==> config.mk <==
export PLATFORM = ihp-sg13g2
export DESIGN_NAME = rf_wb_scheduler
export DESIGN_NICKNAME = d
export VERILOG_FILES = /design/src/rtl/rf_wb_scheduler.sv
export SDC_FILE = /design/constraint.sdc
export NUM_CORES = 1
export LEC_CHECK = 0
export BUFFER_PORTS_ARGS = -buffer_cell sg13g2_buf_2
export CORE_MARGIN = 24
export CORE_UTILIZATION = 45
export CTS_CLUSTER_SIZE = 5
export DETAILED_ROUTE_END_ITERATION = 6
export MAX_ROUTING_LAYER = Metal4
export PLACE_DENSITY = 0.72
export SLEW_MARGIN = 10
export SYNTH_ARGS = -nofsm -noshare
export SYNTH_HDL_FRONTEND = slang
export SYNTH_SLANG_ARGS = --single-unit
==> constraint.sdc <==
create_clock -name clk -period 7 [get_ports clk]
set_clock_uncertainty 0.1 [all_clocks]
set_input_delay 0 -clock clk [delete_from_list [all_inputs] [get_ports clk]]
set_output_delay 0 -clock clk [all_outputs]
set_load 0.005 [all_outputs]
==> src/rtl/rf_wb_scheduler.sv <==
// rf_wb_scheduler: shares the register-file write port between writeback and the MDU result FIFO
// and scoreboards outstanding MDU destinations. Optional starvation guard: RFSCHED_STARVE_EN.
module rf_wb_scheduler #(
  parameter int XLEN         = 32,
  parameter int MAX_PEND     = 4,
  parameter int STARVE_LIMIT = 8
) (
  input  logic            clk,
  input  logic            rst,
  input  logic            id_valid,
  input  logic [4:0]      id_rs1,
  input  logic [4:0]      id_rs2,
  input  logic [4:0]      id_rd,
  input  logic            id_use_rs1,
  input  logic            id_use_rs2,
  input  logic            id_we,
  input  logic            id_mdu,
  output logic            stall_id,
  input  logic            wb_we,
  input  logic [4:0]      wb_addr,
  input  logic [XLEN-1:0] wb_data,
  output logic            wb_hold,
  input  logic            mdu_valid,
  input  logic [4:0]      mdu_rd,
  input  logic [XLEN-1:0] mdu_data,
  output logic            mdu_ready,
  output logic            rf_we,
  output logic [4:0]      rf_waddr,
  output logic [XLEN-1:0] rf_wdata
);

  localparam int PW = $clog2(MAX_PEND + 1);
  localparam logic [PW-1:0] PEND_MAX = PW'(MAX_PEND);
  localparam logic [PW-1:0] PEND_ONE = PW'(1);
  localparam logic [PW-1:0] PEND_ZERO = PW'(0);

  if (MAX_PEND < 1 || STARVE_LIMIT < 1) begin : g_bad_cfg
    $error("rf_wb_scheduler: MAX_PEND and STARVE_LIMIT must be at least 1");
  end

  logic [31:0]     busy_r;
  logic [31:0]     busy_nxt_s;
  logic [31:0]     set_mask_s;
  logic [31:0]     clr_mask_s;
  logic [PW-1:0]   pend_r;
  logic [4:0]      fifo_rd_r   [0:1];
  logic [XLEN-1:0] fifo_data_r [0:1];
  logic            rd_ptr_r;
  logic            wr_ptr_r;
  logic [1:0]      count_r;
  logic            empty_s;
  logic            full_s;
  logic            push_s;
  logic            drain_s;
  logic            issue_s;
  logic            starve_s;
  logic            wb_active_s;
  logic [4:0]      head_rd_s;
  logic [XLEN-1:0] head_data_s;

  assign empty_s     = (count_r == 2'd0);
  assign full_s      = (count_r == 2'd2);
  assign mdu_ready   = ~full_s;
  assign push_s      = mdu_valid & ~full_s;
  assign head_rd_s   = fifo_rd_r[rd_ptr_r];
  assign head_data_s = fifo_data_r[rd_ptr_r];
  assign wb_active_s = wb_we & (wb_addr != 5'd0);
  assign drain_s     = ~empty_s & (~wb_active_s | starve_s);

  assign stall_id = id_valid & ((id_use_rs1 & busy_r[id_rs1]) |
                                (id_use_rs2 & busy_r[id_rs2]) |
                                (id_we & busy_r[id_rd]) |
                                (id_mdu & (pend_r == PEND_MAX)));
  assign issue_s  = id_valid & id_mdu & ~stall_id;

  // A set from this cycle's issue overrides a clear from this cycle's drain; x0 never busy.
  assign set_mask_s = issue_s ? (32'd1 << id_rd) : 32'd0;
  assign clr_mask_s = drain_s ? (32'd1 << head_rd_s) : 32'd0;
  assign busy_nxt_s = ((busy_r & ~clr_mask_s) | set_mask_s) & 32'hFFFF_FFFE;

`ifdef RFSCHED_STARVE_EN
  localparam int AW = $clog2(STARVE_LIMIT + 1);
  localparam logic [AW-1:0] AGE_MAX = AW'(STARVE_LIMIT);
  localparam logic [AW-1:0] AGE_ONE = AW'(1);
  logic [AW-1:0] age_r;

  assign starve_s = (age_r >= AGE_MAX);
  assign wb_hold  = drain_s & wb_active_s;

  // Head-of-FIFO wait counter, saturating at the starvation limit.
  always_ff @(posedge clk or posedge rst) begin
    if (rst) begin
      age_r <= {AW{1'b0}};
    end else if (empty_s || drain_s) begin
      age_r <= {AW{1'b0}};
    end else if (age_r != AGE_MAX) begin
      age_r <= age_r + AGE_ONE;
    end else begin
      age_r <= age_r;
    end
  end
`else
  assign starve_s = 1'b0;
  assign wb_hold  = 1'b0;
`endif

  // Write-port mux: FIFO head when draining, otherwise pipeline writeback.
  always_comb begin
    rf_we    = 1'b0;
    rf_waddr = wb_addr;
    rf_wdata = wb_data;
    if (drain_s) begin
      rf_we    = (head_rd_s != 5'd0);
      rf_waddr = head_rd_s;
      rf_wdata = head_data_s;
    end else begin
      rf_we    = wb_active_s;
      rf_waddr = wb_addr;
      rf_wdata = wb_data;
    end
  end

  // Scoreboard and in-flight counter.
  always_ff @(posedge clk or posedge rst) begin
    if (rst) begin
      busy_r <= 32'd0;
      pend_r <= PEND_ZERO;
    end else begin
      busy_r <= busy_nxt_s;
      case ({issue_s, drain_s})
        2'b10:   pend_r <= pend_r + PEND_ONE;
        2'b01:   pend_r <= (pend_r != PEND_ZERO) ? pend_r - PEND_ONE : pend_r;
        default: pend_r <= pend_r;
      endcase
    end
  end

  // Two-entry result FIFO.
  always_ff @(posedge clk or posedge rst) begin
    if (rst) begin
      rd_ptr_r       <= 1'b0;
      wr_ptr_r       <= 1'b0;
      count_r        <= 2'd0;
      fifo_rd_r[0]   <= 5'd0;
      fifo_rd_r[1]   <= 5'd0;
      fifo_data_r[0] <= {XLEN{1'b0}};
      fifo_data_r[1] <= {XLEN{1'b0}};
    end else begin
      if (push_s) begin
        fifo_rd_r[wr_ptr_r]   <= mdu_rd;
        fifo_data_r[wr_ptr_r] <= mdu_data;
        wr_ptr_r              <= ~wr_ptr_r;
      end
      if (drain_s) begin
        rd_ptr_r <= ~rd_ptr_r;
      end
      case ({push_s, drain_s})
        2'b10:   count_r <= count_r + 2'd1;
        2'b01:   count_r <= count_r - 2'd1;
        default: count_r <= count_r;
      endcase
    end
  end

endmodule

Yosys cells after proc, flatten, opt, wreduce, memory -nomap -nowiden
Index checks and enable logic that the tools add are counted.
{"block": "word_totals", "output_inout_bits": 41, "regBits": 112, "wordCells": 86, "inputBits": 98}
{"block": "op_classes", "reduce_logical": 8, "magnitude_cmp": 6, "n_addsub": 4, "muxes": 26, "n_shift": 2, "eq_ne": 7, "n_bitwise": 24}
{"cell": "$mux W32", "count": 7}
{"cell": "$bwmux W64", "count": 1}
{"cell": "$shl A1 B5 Y32 const A", "count": 2}
{"cell": "$and A32 B32 Y32", "count": 1}
{"cell": "$demux W32 S1", "count": 1}
{"cell": "$not A32 Y32", "count": 1}
{"cell": "$or A32 B32 Y32", "count": 1}
{"cell": "$mux W5", "count": 5}
{"cell": "$lt A5 B6 Y1 const B", "count": 3}
{"cell": "$bmux W1 S5", "count": 3}
{"cell": "$and A1 B1 Y1", "count": 10}
{"cell": "$bwmux W10", "count": 1}
{"cell": "$reduce_bool A5 Y1", "count": 2}
{"cell": "$eq A2 B2 Y1 const B", "count": 3}
{"cell": "$not A1 Y1", "count": 6}
{"cell": "$pmux W3 S2", "count": 1}
{"cell": "$demux W5 S1", "count": 1}
{"cell": "$eq A2 B1 Y1 const B", "count": 2}
{"cell": "$ge A2 B2 Y1 const B", "count": 2}
{"cell": "$mux W1", "count": 4}
{"cell": "$not A1 Y2", "count": 2}
{"cell": "$pmux W2 S2", "count": 1}
{"cell": "$reduce_bool A2 Y1", "count": 2}
{"cell": "$add A3 B1 Y3 const B", "count": 1}
{"cell": "other kinds (12)", "count": 14}

Logic depth before layout (Yosys ltp)
Gate-level depths: netlist of the first run.
{"block": "depth", "ltp_word": 12, "ltp_mapped": 10, "depth_no_buf": 7}

Worst setup path before layout of the first run
OpenSTA, ideal clock, no wires.
{"block": "synth_timing", "kind": "flip-flop to flip-flop", "start": "reg busy_r[6]", "end": "reg busy_r[31]", "required_time_ns": 6.766, "arrival_ns": 1.259, "n_path_buf": 1, "setup_slack_ns": 5.507, "synth_period_minus_slack_ns": 1.493, "setup_time_ns": 0.134, "stages_incl_launch_ff": 9, "cell_sequence": "dfrbpq_1 mux2_1 a221oi_1 or4_1 nand3_1 nor4_2 nand3_1 buf_4 o21ai_1"}
{"block": "synth_via", "elab_chain_cells": 11, "elab_cells_between_ends": 17, "classes_between": "mux: 7; bitwise: 10"}
{"element": "from (decl)", "line": "41", "rtl": "logic [31:0] busy_r;"}
{"element": "from (signal assigned)", "line": "129", "rtl": "busy_r <= busy_nxt_s;"}
{"element": "$bmux W1 S5 (on tied branches)", "line": "70, 71"}
{"element": "$mux W1 (on tied branches)", "line": "70, 71"}
{"element": "$and A1 B1 Y1 (on tied branches)", "line": "70, 71"}
{"element": "$or A1 B1 Y1", "line": "70", "rtl": "assign stall_id = id_valid & ((id_use_rs1 & busy_r[id_rs1]) |"}
{"element": "$or A1 B1 Y1 *", "line": "71", "rtl": "(id_use_rs2 & busy_r[id_rs2]) |"}
{"element": "$or A1 B1 Y1 *", "line": "72", "rtl": "(id_we & busy_r[id_rd]) |"}
{"element": "$and A1 B1 Y1 *", "line": "70"}
{"element": "$not A1 Y1 *", "line": "74", "rtl": "assign issue_s = id_valid & id_mdu & ~stall_id;"}
{"element": "$and A1 B1 Y1 *", "line": "74"}
{"element": "$mux W32 *", "line": "77", "rtl": "assign set_mask_s = issue_s ? (32'd1 << id_rd) : 32'd0;"}
{"element": "$or A32 B32 Y32 *", "line": "79", "rtl": "assign busy_nxt_s = ((busy_r & ~clr_mask_s) | set_mask_s) & 32'hFFFF_FFFE;"}
{"element": "net busy_nxt_s[31]", "line": "42", "rtl": "logic [31:0] busy_nxt_s;"}
The timed path passes the listed nets; every way through them passes the cells marked *. The select of a mux whose other input is x is not followed.
A chain may end at the register's enable or synchronous reset.

Worst setup path after layout of the first run
{"block": "layout_timing", "start": "reg busy_r[10]", "end": "reg busy_r[29]"}
The elaborated chain is that of the path after synthesis.

==> flow_summary.ini, run 1 <==
[timing]
final_hold_viol_count = 0
maxSlewHeadroom_pct = 82.9
worstMarginPinSlew_ps = 430
finalSetupTns_ps = 0
rsz0062_at_grt = no
setup_violations = 0
slew_viol_final = 0
finalCritPeriodShare_pct = 32.4
drv_fanout = 1
period_needed_ps = 2270
fmax_ghz = 0.441

[setup_path]
cp_data_arrival_time_ps = 2310
start_kind = flip-flop
cp_max_fo = 8
reg2reg_depth = 8
crit_required_ps = 7040
regToRegSetupSlack_ps = 4730
regToRegStartpoint = busy_r[10]
startpoint = busy_r[10]
worstSetupPathType = flip-flop to flip-flop
crit_end = busy_r[29]
end_kind = flip-flop
timing.rr.end = busy_r[29]

[power_and_ir_drop]
power_density_nw_per_um2 = 194
p_switching_uw = 706
pwr-share-clk_pct = 18.5
p_sw_share_pct = 25.6
peakVddDrop_mv = 2.51
p_comb_share_pct = 28.6
internal_power_uw = 2050
p_leak_uw = 0.785
pwr-share-seq_pct = 52.9

[clock_network]
cts_tree = done
cts_sinks = 112
cts_resized = 0
root_buffer = buf_8
clk_pin_slew_ps = 30
clockBufferDepth = 2
h-tree-depth = 4
cts-buffers-inserted = 17
clk_latency_ps = 290

[floorplan]
fp.dieH_um = 209
fp.dieArea_um2 = 43600
num_tap_cells = 0
start_util_pct = 46.7
placementRows = 41
io_pins = 139
core_area_um2 = 24900
die-width_um = 209

[global_routing]
grt_pass1_vias = 5810
grt_pass1_wl_um = 41200
grt-ovfl-total = 0
grt_max_degree = 17
antenna_found_initial = 0
track_usage_pct = 11.1

[routing]
ant_nets = 0
wl_per_cell_um = 31.9
drt_iter0_drc = 289
drt_first_pass_iters = 4
vias = 5545
drc = 0
viasPerCell = 6.62
routed_wl_um = 26700

[placed_design]
place.gp.congestion = 0.727
placed_area_um2 = 12700
dp_hpwl_um = 21100
io_buffers = 137

[finish]
final_area_um2 = 14200
drive_gt1_share_pct = 18.7
layout.nets = 938
syn2layout_area_growth_pct = 21.9
num_antenna_cells = 0

[logic_synthesis]
synthSimpleGateAreaFrac_pct = 12.6
synth_cells = 635
synth_mux_area_share_pct = 20.8
ys_warn_count = 1
synth_compound_area_share_pct = 12.9
syn_area_um2 = 11600
synth.distinct_cells = 33
ys_seq_area_share_pct = 47.1
synth_seq_cells = 112
syn_area_per_cell_um2 = 18.3
syn-num-nets = 733
synth_xor_area_share_pct = 0.498
synth_comb_area_leader = multiplexers

[status]
violations = fanout limit
status = complete, but fails checks

[job]
drv_cap = 0

[worst_hold_path]
min_path_type = primary input to flip-flop
## per-layer routing
layer	GRT usage, %	vias to the layer above	wire [µm]
Metal5	-	-	0
Metal4	0.286	0	965
Metal3	13.5	167	12600
Metal2	18.8	2605	13200
Metal1	-	2773	-
## what timing repair did
action / 4_1_cts / 5_1_grt
endpoints found under the hold margin: 104 / 0
hold buffers: 44 / 0
setup buffers: 0 / 0
## critical path: stages (launching register included)
cell and delay, ps:
dfrbpq_1 220, mux4_1 220, nor3_1 120, or4_1 110, nand3_1 160, nor4_2 410, nand3_1 140, dlygate4sd3_1 500
o21ai_1 130
## synth_stat cells
master    count  share of area [%]
nand4_1       9               0.84
buf_1        33                2.1
nor4_2        1               0.19
and2_1       37                2.9
nand2_1      46                2.9
xnor2_1       4               0.50
buf_2         3               0.23
buf_16        1               0.39
mux4_1       16                5.2
and3_2        1               0.11
buf_8         4               0.81
or3_1         1               0.11
and4_1        1               0.12
nor4_1        4               0.37
buf_4        12                1.5
or4_1         4               0.50
nand3b_1      1               0.11
a21o_1        1               0.11
nand3_1      14                1.1
a221oi_1      3               0.37
tielo         1              0.062
nor3_1       15                1.2
a21oi_1      48                3.7
a22oi_1       3               0.28
nand2b_1      6               0.47
nor2b_1       7               0.55
mux2_1      100                 16
or4_2         1               0.14
nor2_1       10               0.62
o21ai_1     108                8.4
or2_1         6               0.47
dfrbpq_1    112                 47
inv_1        22                1.0
## power groups by stage
stage	combinational (µW)	sequential, µW	clock (µW)
after global routing	866	1490	543
after CTS	787	1460	519
final	788	1460	512
after detailed placement	770	1460	0
after global placement	740	1450	0
after floorplan	575	1400	0
## metrics by stage
| step | total power, µW | std cells | utilization [%] | setup slack [ps] | hold slack, ps |
|---|---|---|---|---|---|
| after floorplan | 1970 | 635 | - | 4770 | -48.5 |
| after global placement | 2190 | 777 | 51.1 | 4830 | 101 |
| after detailed placement | 2240 | 777 | 51.1 | 4730 | 102 |
| after CTS | 2770 | 838 | 57.0 | 4750 | 5.19 |
| after global routing | 2900 | 838 | 57.0 | 4610 | 47.3 |
| final | 2760 | 838 | 57.0 | 4730 | 26.6 |
## cell usage in the layout, fill, tap and decap left out, drive strengths merged, types with 10 or more instances in the layout
cell type	instances
a21oi	48
nor2	10
nand3	14
dfrbpq	112
mux2	100
nor3	15
buf	212
o21ai	108
mux4	16
nand2	46
and2	37
dlygate4sd3	44
inv	22
## sequential cells by signal, indices dropped and copies added (netlist names)
register and cells:
rd_ptr_r 1, wr_ptr_r 1, fifo_rd_r 10, busy_r 31, pend_r 3, count_r 2, fifo_data_r 64
## worst min-delay path by stage
stage	startpoint	to	depth (start not counted)
final	id_valid	pend_r[2]	5
after global routing	id_rd[3]	busy_r[26]	4
after CTS	id_valid	pend_r[2]	5
after detailed placement	mdu_data[6]	fifo_data_r[38]	2
after global placement	mdu_data[28]	fifo_data_r[28]	2
after floorplan	id_valid	stall_id	2
## cells by family (layout without fill, tap and decap cells)
kind of cell	count (synthesis)	in the layout
multiplexers	116	116
AND/OR/NAND/NOR	164	164
flip-flops	112	112
XOR/XNOR	4	4
other	1	1
buffers and inverters	75	278
AO/OA/AOI/OAI	163	163
## cell type report
cell class              instances  area, µm²
clock buffers                  17        749
fillers                      1261      10700
inverters                      22        120
multi-input cells             447       5450
flip-flops and latches        112       5490
tie cells                       1       7.26
repair buffers                239       2380
Power figures use the tool's default switching activity.
==> inputs of run 2 (changes only) <==
--- a/config.mk
+++ b/config.mk
@@ -5,13 +5,14 @@
 export SDC_FILE = /design/constraint.sdc
 export NUM_CORES = 1
 export LEC_CHECK = 0
+export ABC_AREA = 1
 export BUFFER_PORTS_ARGS = -buffer_cell sg13g2_buf_2
 export CORE_MARGIN = 24
 export CORE_UTILIZATION = 45
 export CTS_CLUSTER_SIZE = 5
 export DETAILED_ROUTE_END_ITERATION = 6
 export MAX_ROUTING_LAYER = Metal4
-export PLACE_DENSITY = 0.72
+export PLACE_DENSITY = 0.71
 export SLEW_MARGIN = 10
 export SYNTH_ARGS = -nofsm -noshare
 export SYNTH_HDL_FRONTEND = slang
==> constraint.sdc (replaced) <==
create_clock -name clk -period 2.14 [get_ports clk]
set_clock_uncertainty 0.1 [all_clocks]
set_input_delay 0 -clock clk [delete_from_list [all_inputs] [get_ports clk]]
set_output_delay 0 -clock clk [all_outputs]
set_load 0.005 [all_outputs]
==> run 2 against run 1 <==
The flow still finishes with violations (fanout limit). Hold slack improved by 5.1 ps. Largest power group unchanged. Wire length rose by 6.3%. Highest routed layer unchanged. Critical path depth rose by 3. Synthesized cell count rose by 45%. Sequential power rose to 3.1 times the previous value. Count of clock-buffer cells in the layout did not move.
==> flow_summary.ini, run 2 <==
[status]
status = complete, but fails checks
violations = fanout limit

[finish]
regMostFlops = fifo_data_r
syn2layout_area_growth_pct = 21.9
layout.nets = 1252
num_antenna_cells = 0
post-route-util_pct = 55.9
largest_register_ffs = 64
final_cell_mix = nand2_1, o21ai_1, buf_2
drive_gt1_share_pct = 16.5
final_common_cell = nand2_1
largest_registers = fifo_data_r (64), busy_r (31), fifo_rd_r (10)
fin_cells = 1152
fillCellCount = 1551

[timing]
layout_setup_ws_ps = 237
drv_fanout = 1
maxSlewHeadroom_pct = 89.7
finalCritPeriodShare_pct = 88.9
finalSetupTns_ps = 0
final_hold_viol_count = 0
setup_violations = 0
worstMarginPinSlew_ps = 258
rsz0062_at_grt = no
fmax_ghz = 0.526
period_needed_ps = 1900
slew_viol_final = 0

[clock_network]
clockBufferDepth = 2
hold_buffers = 42
clk_pin_slew_ps = 30
root_buffer = buf_8
clk_latency_ps = 300
cts_sinks = 112
post-cts-setup-buffer-count = 0
cts-buffers-inserted = 17
cts_tree = done
h-tree-depth = 4
cts_resized = 0

[logic_synthesis]
synth_seq_cells = 112
syn_area_um2 = 12300
ys.flop_type = dfrbpq_1
syn_area_per_cell_um2 = 13.4
synth.distinct_cells = 30
syn-num-nets = 1020
synth_cells = 922
netlist_top_cells_area = dfrbpq_1, nand2_1, o21ai_1, nand3_1, nand2b_1
synth_top_area_cell = dfrbpq_1
ys_warn_count = 1
ys_seq_area_share_pct = 44.5
synth_common_cells = nand2_1, o21ai_1, dfrbpq_1
synth_top_area_share_pct = 44.5
synth_most_common_cell = nand2_1

[routing]
wl_per_cell_um = 24.6
viasPerCell = 5.83
drt_iter0_drc = 366
routed_wl_um = 28400
drt_first_pass_iters = 4
drc = 0
ant_nets = 0
vias = 6721

[setup_path]
cp_slowest_cell = dfrbpq_1
cp_max_fo = 8
cp_data_arrival_time_ps = 1800
crit_required_ps = 2040
startpoint = count_r[1]
crit_top_cell = buf_1
crit_path_cell_trace = inv_1 > nand2_1 > nand2_1 > buf_1 > buf_1 > buf_1 > buf_1 > buf_1 > nand2_1 > o21ai_1 > buf_2
worstSetupPathType = flip-flop to primary output
end_kind = primary output
regToRegStartpoint = busy_r[28]
max_stage_delay_ps = 200
start_kind = flip-flop

[global_routing]
track_usage_pct = 11.7
grt-ovfl-total = 0
grt_max_degree = 17
antenna_found_initial = 0
grt_pass1_vias = 6816
grt_pass1_wl_um = 44600

[power_and_ir_drop]
peakVddDrop_mv = 11.9
p_leak_uw = 0.826
power_density_nw_per_um2 = 599

[worst_hold_path]
min_path_type = primary input to flip-flop
hold_start = id_rd[0]

[floorplan]
placementRows = 43
fp.dieH_um = 213
num_tap_cells = 0
core_area_um2 = 26800
fp.dieArea_um2 = 45600
start_util_pct = 45.9
die-width_um = 213
io_pins = 139

[placed_design]
dp_slack_ps = 256
dp_hpwl_um = 22800
io_buffers = 137
place.gp.congestion = 0.708
dp.cells = 1093

[job]
drv_cap = 0
==> run 2: layout make-up <==
cell class                 count  area, µm²  area share [%]
inverter                      89        546            3.64
tie                            1       7.26          0.0483
clock buffer                  17        749            4.99
timing repair buffer         271       2600            17.3
multi-input combinational    662       5620            37.4
sequential                   112       5490            36.5
==> run 2: final timing paths <==
| kind | to | slack, ps | cells after the start |
|---|---|---|---|
| min in group asynchronous | count_r[0] | 270 | 3 |
| worst max-delay path | rf_wdata[6] | 240 | 11 |
| worst min register to register | fifo_data_r[25] | 190 | 2 |
| worst max register to register | busy_r[5] | 280 | 14 |
| max in group asynchronous | fifo_data_r[62] | 1000 | 6 |
| worst min-delay path | busy_r[21] | 30 | 5 |
==> run 2: kinds of logic (layout without fill, tap and decap cells) <==
logic type             Yosys count  count (layout)  synth area share (%)
other                            1               1                0.0589
flip-flops                     112             112                  44.5
XOR/XNOR                         7               7                 0.825
multiplexers                     2               2                 0.295
AND/OR/NAND/NOR                446             446                  29.2
buffers and inverters          147             377                  9.77
AO/OA/AOI/OAI                  207             207                  15.3
==> run 2: report_power, final <==
part	switching [µW]	internal, µW	total [µW]
Combinational	1610	1120	2730
Sequential	415	4150	4570
Clock	571	1120	1690
==> run 2: metal layers <==
layer,track usage (%),vias to the layer above,wire [µm]
Metal4,0.0391,0,1030
Metal2,21.3,3013,14700
Metal5,-,-,0
Metal3,13.2,176,12700
Metal1,-,3532,-
==> run 2: worst max-delay path, delay by kind of cell, from the launching register on <==
family | cells | cell delay, ps
flops | 1 | 200
simple gates | 3 | 240
buf+inv | 7 | 1000
compound gates | 1 | 60
==> run 2: through the flow <==
| stage | instance area (µm²) | total power (µW) | hold WS, ps |
|---|---|---|---|
| 2_1_floorplan | 12300 | 6270 | -48.5 |
| 3_3_place_gp | 13600 | 7210 | 93.3 |
| 3_5_place_dp | 13600 | 7260 | 94.2 |
| 4_1_cts | 15000 | 9010 | 9.44 |
| 5_1_grt | 15000 | 9520 | 33.9 |
| 6_report | 15000 | 8990 | 31.7 |
==> inputs of run 3 (changes only) <==
==> constraint.sdc (replaced) <==
create_clock -name clk -period 2.14 [get_ports clk]
set_clock_uncertainty 0.1 [all_clocks]
set_input_delay 0.214 -clock clk [delete_from_list [all_inputs] [get_ports clk]]
set_output_delay 0.214 -clock clk [all_outputs]
set_load 0.005 [all_outputs]
==> run 3 against run 2 <==
The flow still finishes with violations (fanout limit). Via count shrank 1.9%. Flip-flop and latch count is the same. Sequential power is essentially flat. Critical path depth shrank 2. Sequential share of layout area grew 0.85 points. Die area is the same. First-iteration DRC count shrank 10%. Count of clock-buffer cells in the layout is the same. Register-to-register slack gained 50 ps. Design area shrank 2.3%. Hold slack lost 16 ps. Non-clock buffer count shrank 22. Largest power group unchanged.
==> flow_summary.ini, run 3 (synthesis results as in run 2) <==
[clock_network]
clk_pin_slew_ps = 30
post-cts-setup-buffer-count = 0
clockBufferDepth = 2
clk_latency_ps = 300
hold_buffers = 18
cts_tree = done
cts_sinks = 112
cts-buffers-inserted = 17
h-tree-depth = 4
cts_resized = 0
root_buffer = buf_8

[routing]
viasPerCell = 5.83
routed_wl_um = 28300
drt_iter0_drc = 329
ant_nets = 0
wl_per_cell_um = 25.1
vias = 6592
wl_metal3_um = 12800
drt_first_pass_iters = 4
metal2_length_um = 14900
drc = 0
route.metal4.wl_um = 643

[timing]
setup_violations = 0
worstMarginPinSlew_ps = 271
period_needed_ps = 1910
rsz0062_at_grt = no
final_hold_viol_count = 0
slew_viol_final = 0
drv_fanout = 1
finalSetupTns_ps = 0
fmax_ghz = 0.525
maxSlewHeadroom_pct = 89.2
finalCritPeriodShare_pct = 89.0

[status]
violations = fanout limit
status = complete, but fails checks

[setup_path]
crit_required_ps = 1830
reg2reg_depth = 14
startpoint = rd_ptr_r
regToRegSetupSlack_ps = 330
worstSetupPathType = flip-flop to primary output
cp_data_arrival_time_ps = 1590
start_kind = flip-flop
end_kind = primary output
cp_max_fo = 8
timing.rr.end = busy_r[7]
regToRegStartpoint = busy_r[7]

[floorplan]
fp.dieH_um = 213
io_pins = 139
start_util_pct = 45.9
die-width_um = 213
core_area_um2 = 26800
placementRows = 43
fp.dieArea_um2 = 45600
num_tap_cells = 0

[global_routing]
grt_max_degree = 17
antenna_found_initial = 0
grt_pass1_vias = 6834
grt-ovfl-total = 0
grt_pass1_wl_um = 44200
track_usage_pct = 11.6

[worst_hold_path]
min_path_type = primary input to flip-flop
whs_endpoint = fifo_data_r[15]
hold_depth = 3
hold_start = mdu_data[15]

[finish]
largest_registers = fifo_data_r (64), busy_r (31), fifo_rd_r (10)
num_antenna_cells = 0
post-route-util_pct = 54.7
syn2layout_area_growth_pct = 19.1
layout.nets = 1230
drive_gt1_share_pct = 17.4
regMostFlops = fifo_data_r
largest_register_ffs = 64
fillCellCount = 1542
final_common_cell = nand2_1
final_cell_mix = nand2_1, o21ai_1, buf_2

[power_and_ir_drop]
peakVddDrop_mv = 8.92
p_leak_uw = 0.844
power_uw = 9020
power_density_nw_per_um2 = 615

[job]
drv_cap = 0

[placed_design]
place.gp.congestion = 0.700
io_buffers = 137
dp_hpwl_um = 23100
## run 3: per-stage QoR
stage	cell area (µm²)	cells	hold WS [ps]	worst slack (ps)
floorplan	12300	922	166	615
detailed placement	13600	1094	179	129
global route	14700	1130	4.17	22.1
CTS	14700	1129	0.0643	191
finish	14700	1130	16.0	235
global placement	13600	1094	176	158
## run 3: metal layers
layer / global-route usage (%) / vias up / share of wire [%]
Metal5: - / - / 0
Metal4: 0 / 0 / 2.3
Metal3: 13.6 / 122 / 45
Metal2: 20.7 / 2998 / 52
Metal1: - / 3472 / -
## run 3: worst max-delay path by stage
stage                             to  depth (start not counted)
final                          rf_we                          9
after CTS                      rf_we                          9
after floorplan            busy_r[7]                         18
after detailed placement  busy_r[19]                         14
after global routing           rf_we                          9
after global placement     busy_r[6]                         16
## run 3: power breakdown
part	internal (µW)	total [µW]	switching (µW)
Combinational	1120	2760	1640
Clock	1120	1690	571
Sequential	4150	4570	415
## run 3: cell type report
type	count	area [µm²]	share of cell area, %
clock buffers	17	749	5.11
inverters	89	546	3.72
multi-input cells	662	5620	38.3
flip-flops and latches	112	5490	37.4
tie cells	1	7.26	0.0495
repair buffers	249	2260	15.4
## run 3: critical path, cell delays in order (launching register included)
cell and delay, ps:
dfrbpq_1 270, buf_2 170, nand2b_1 70, nand2b_1 110, inv_1 110, nor3_1 180, nand2_1 130, nand2_1 60
nand3_1 90, buf_2 100
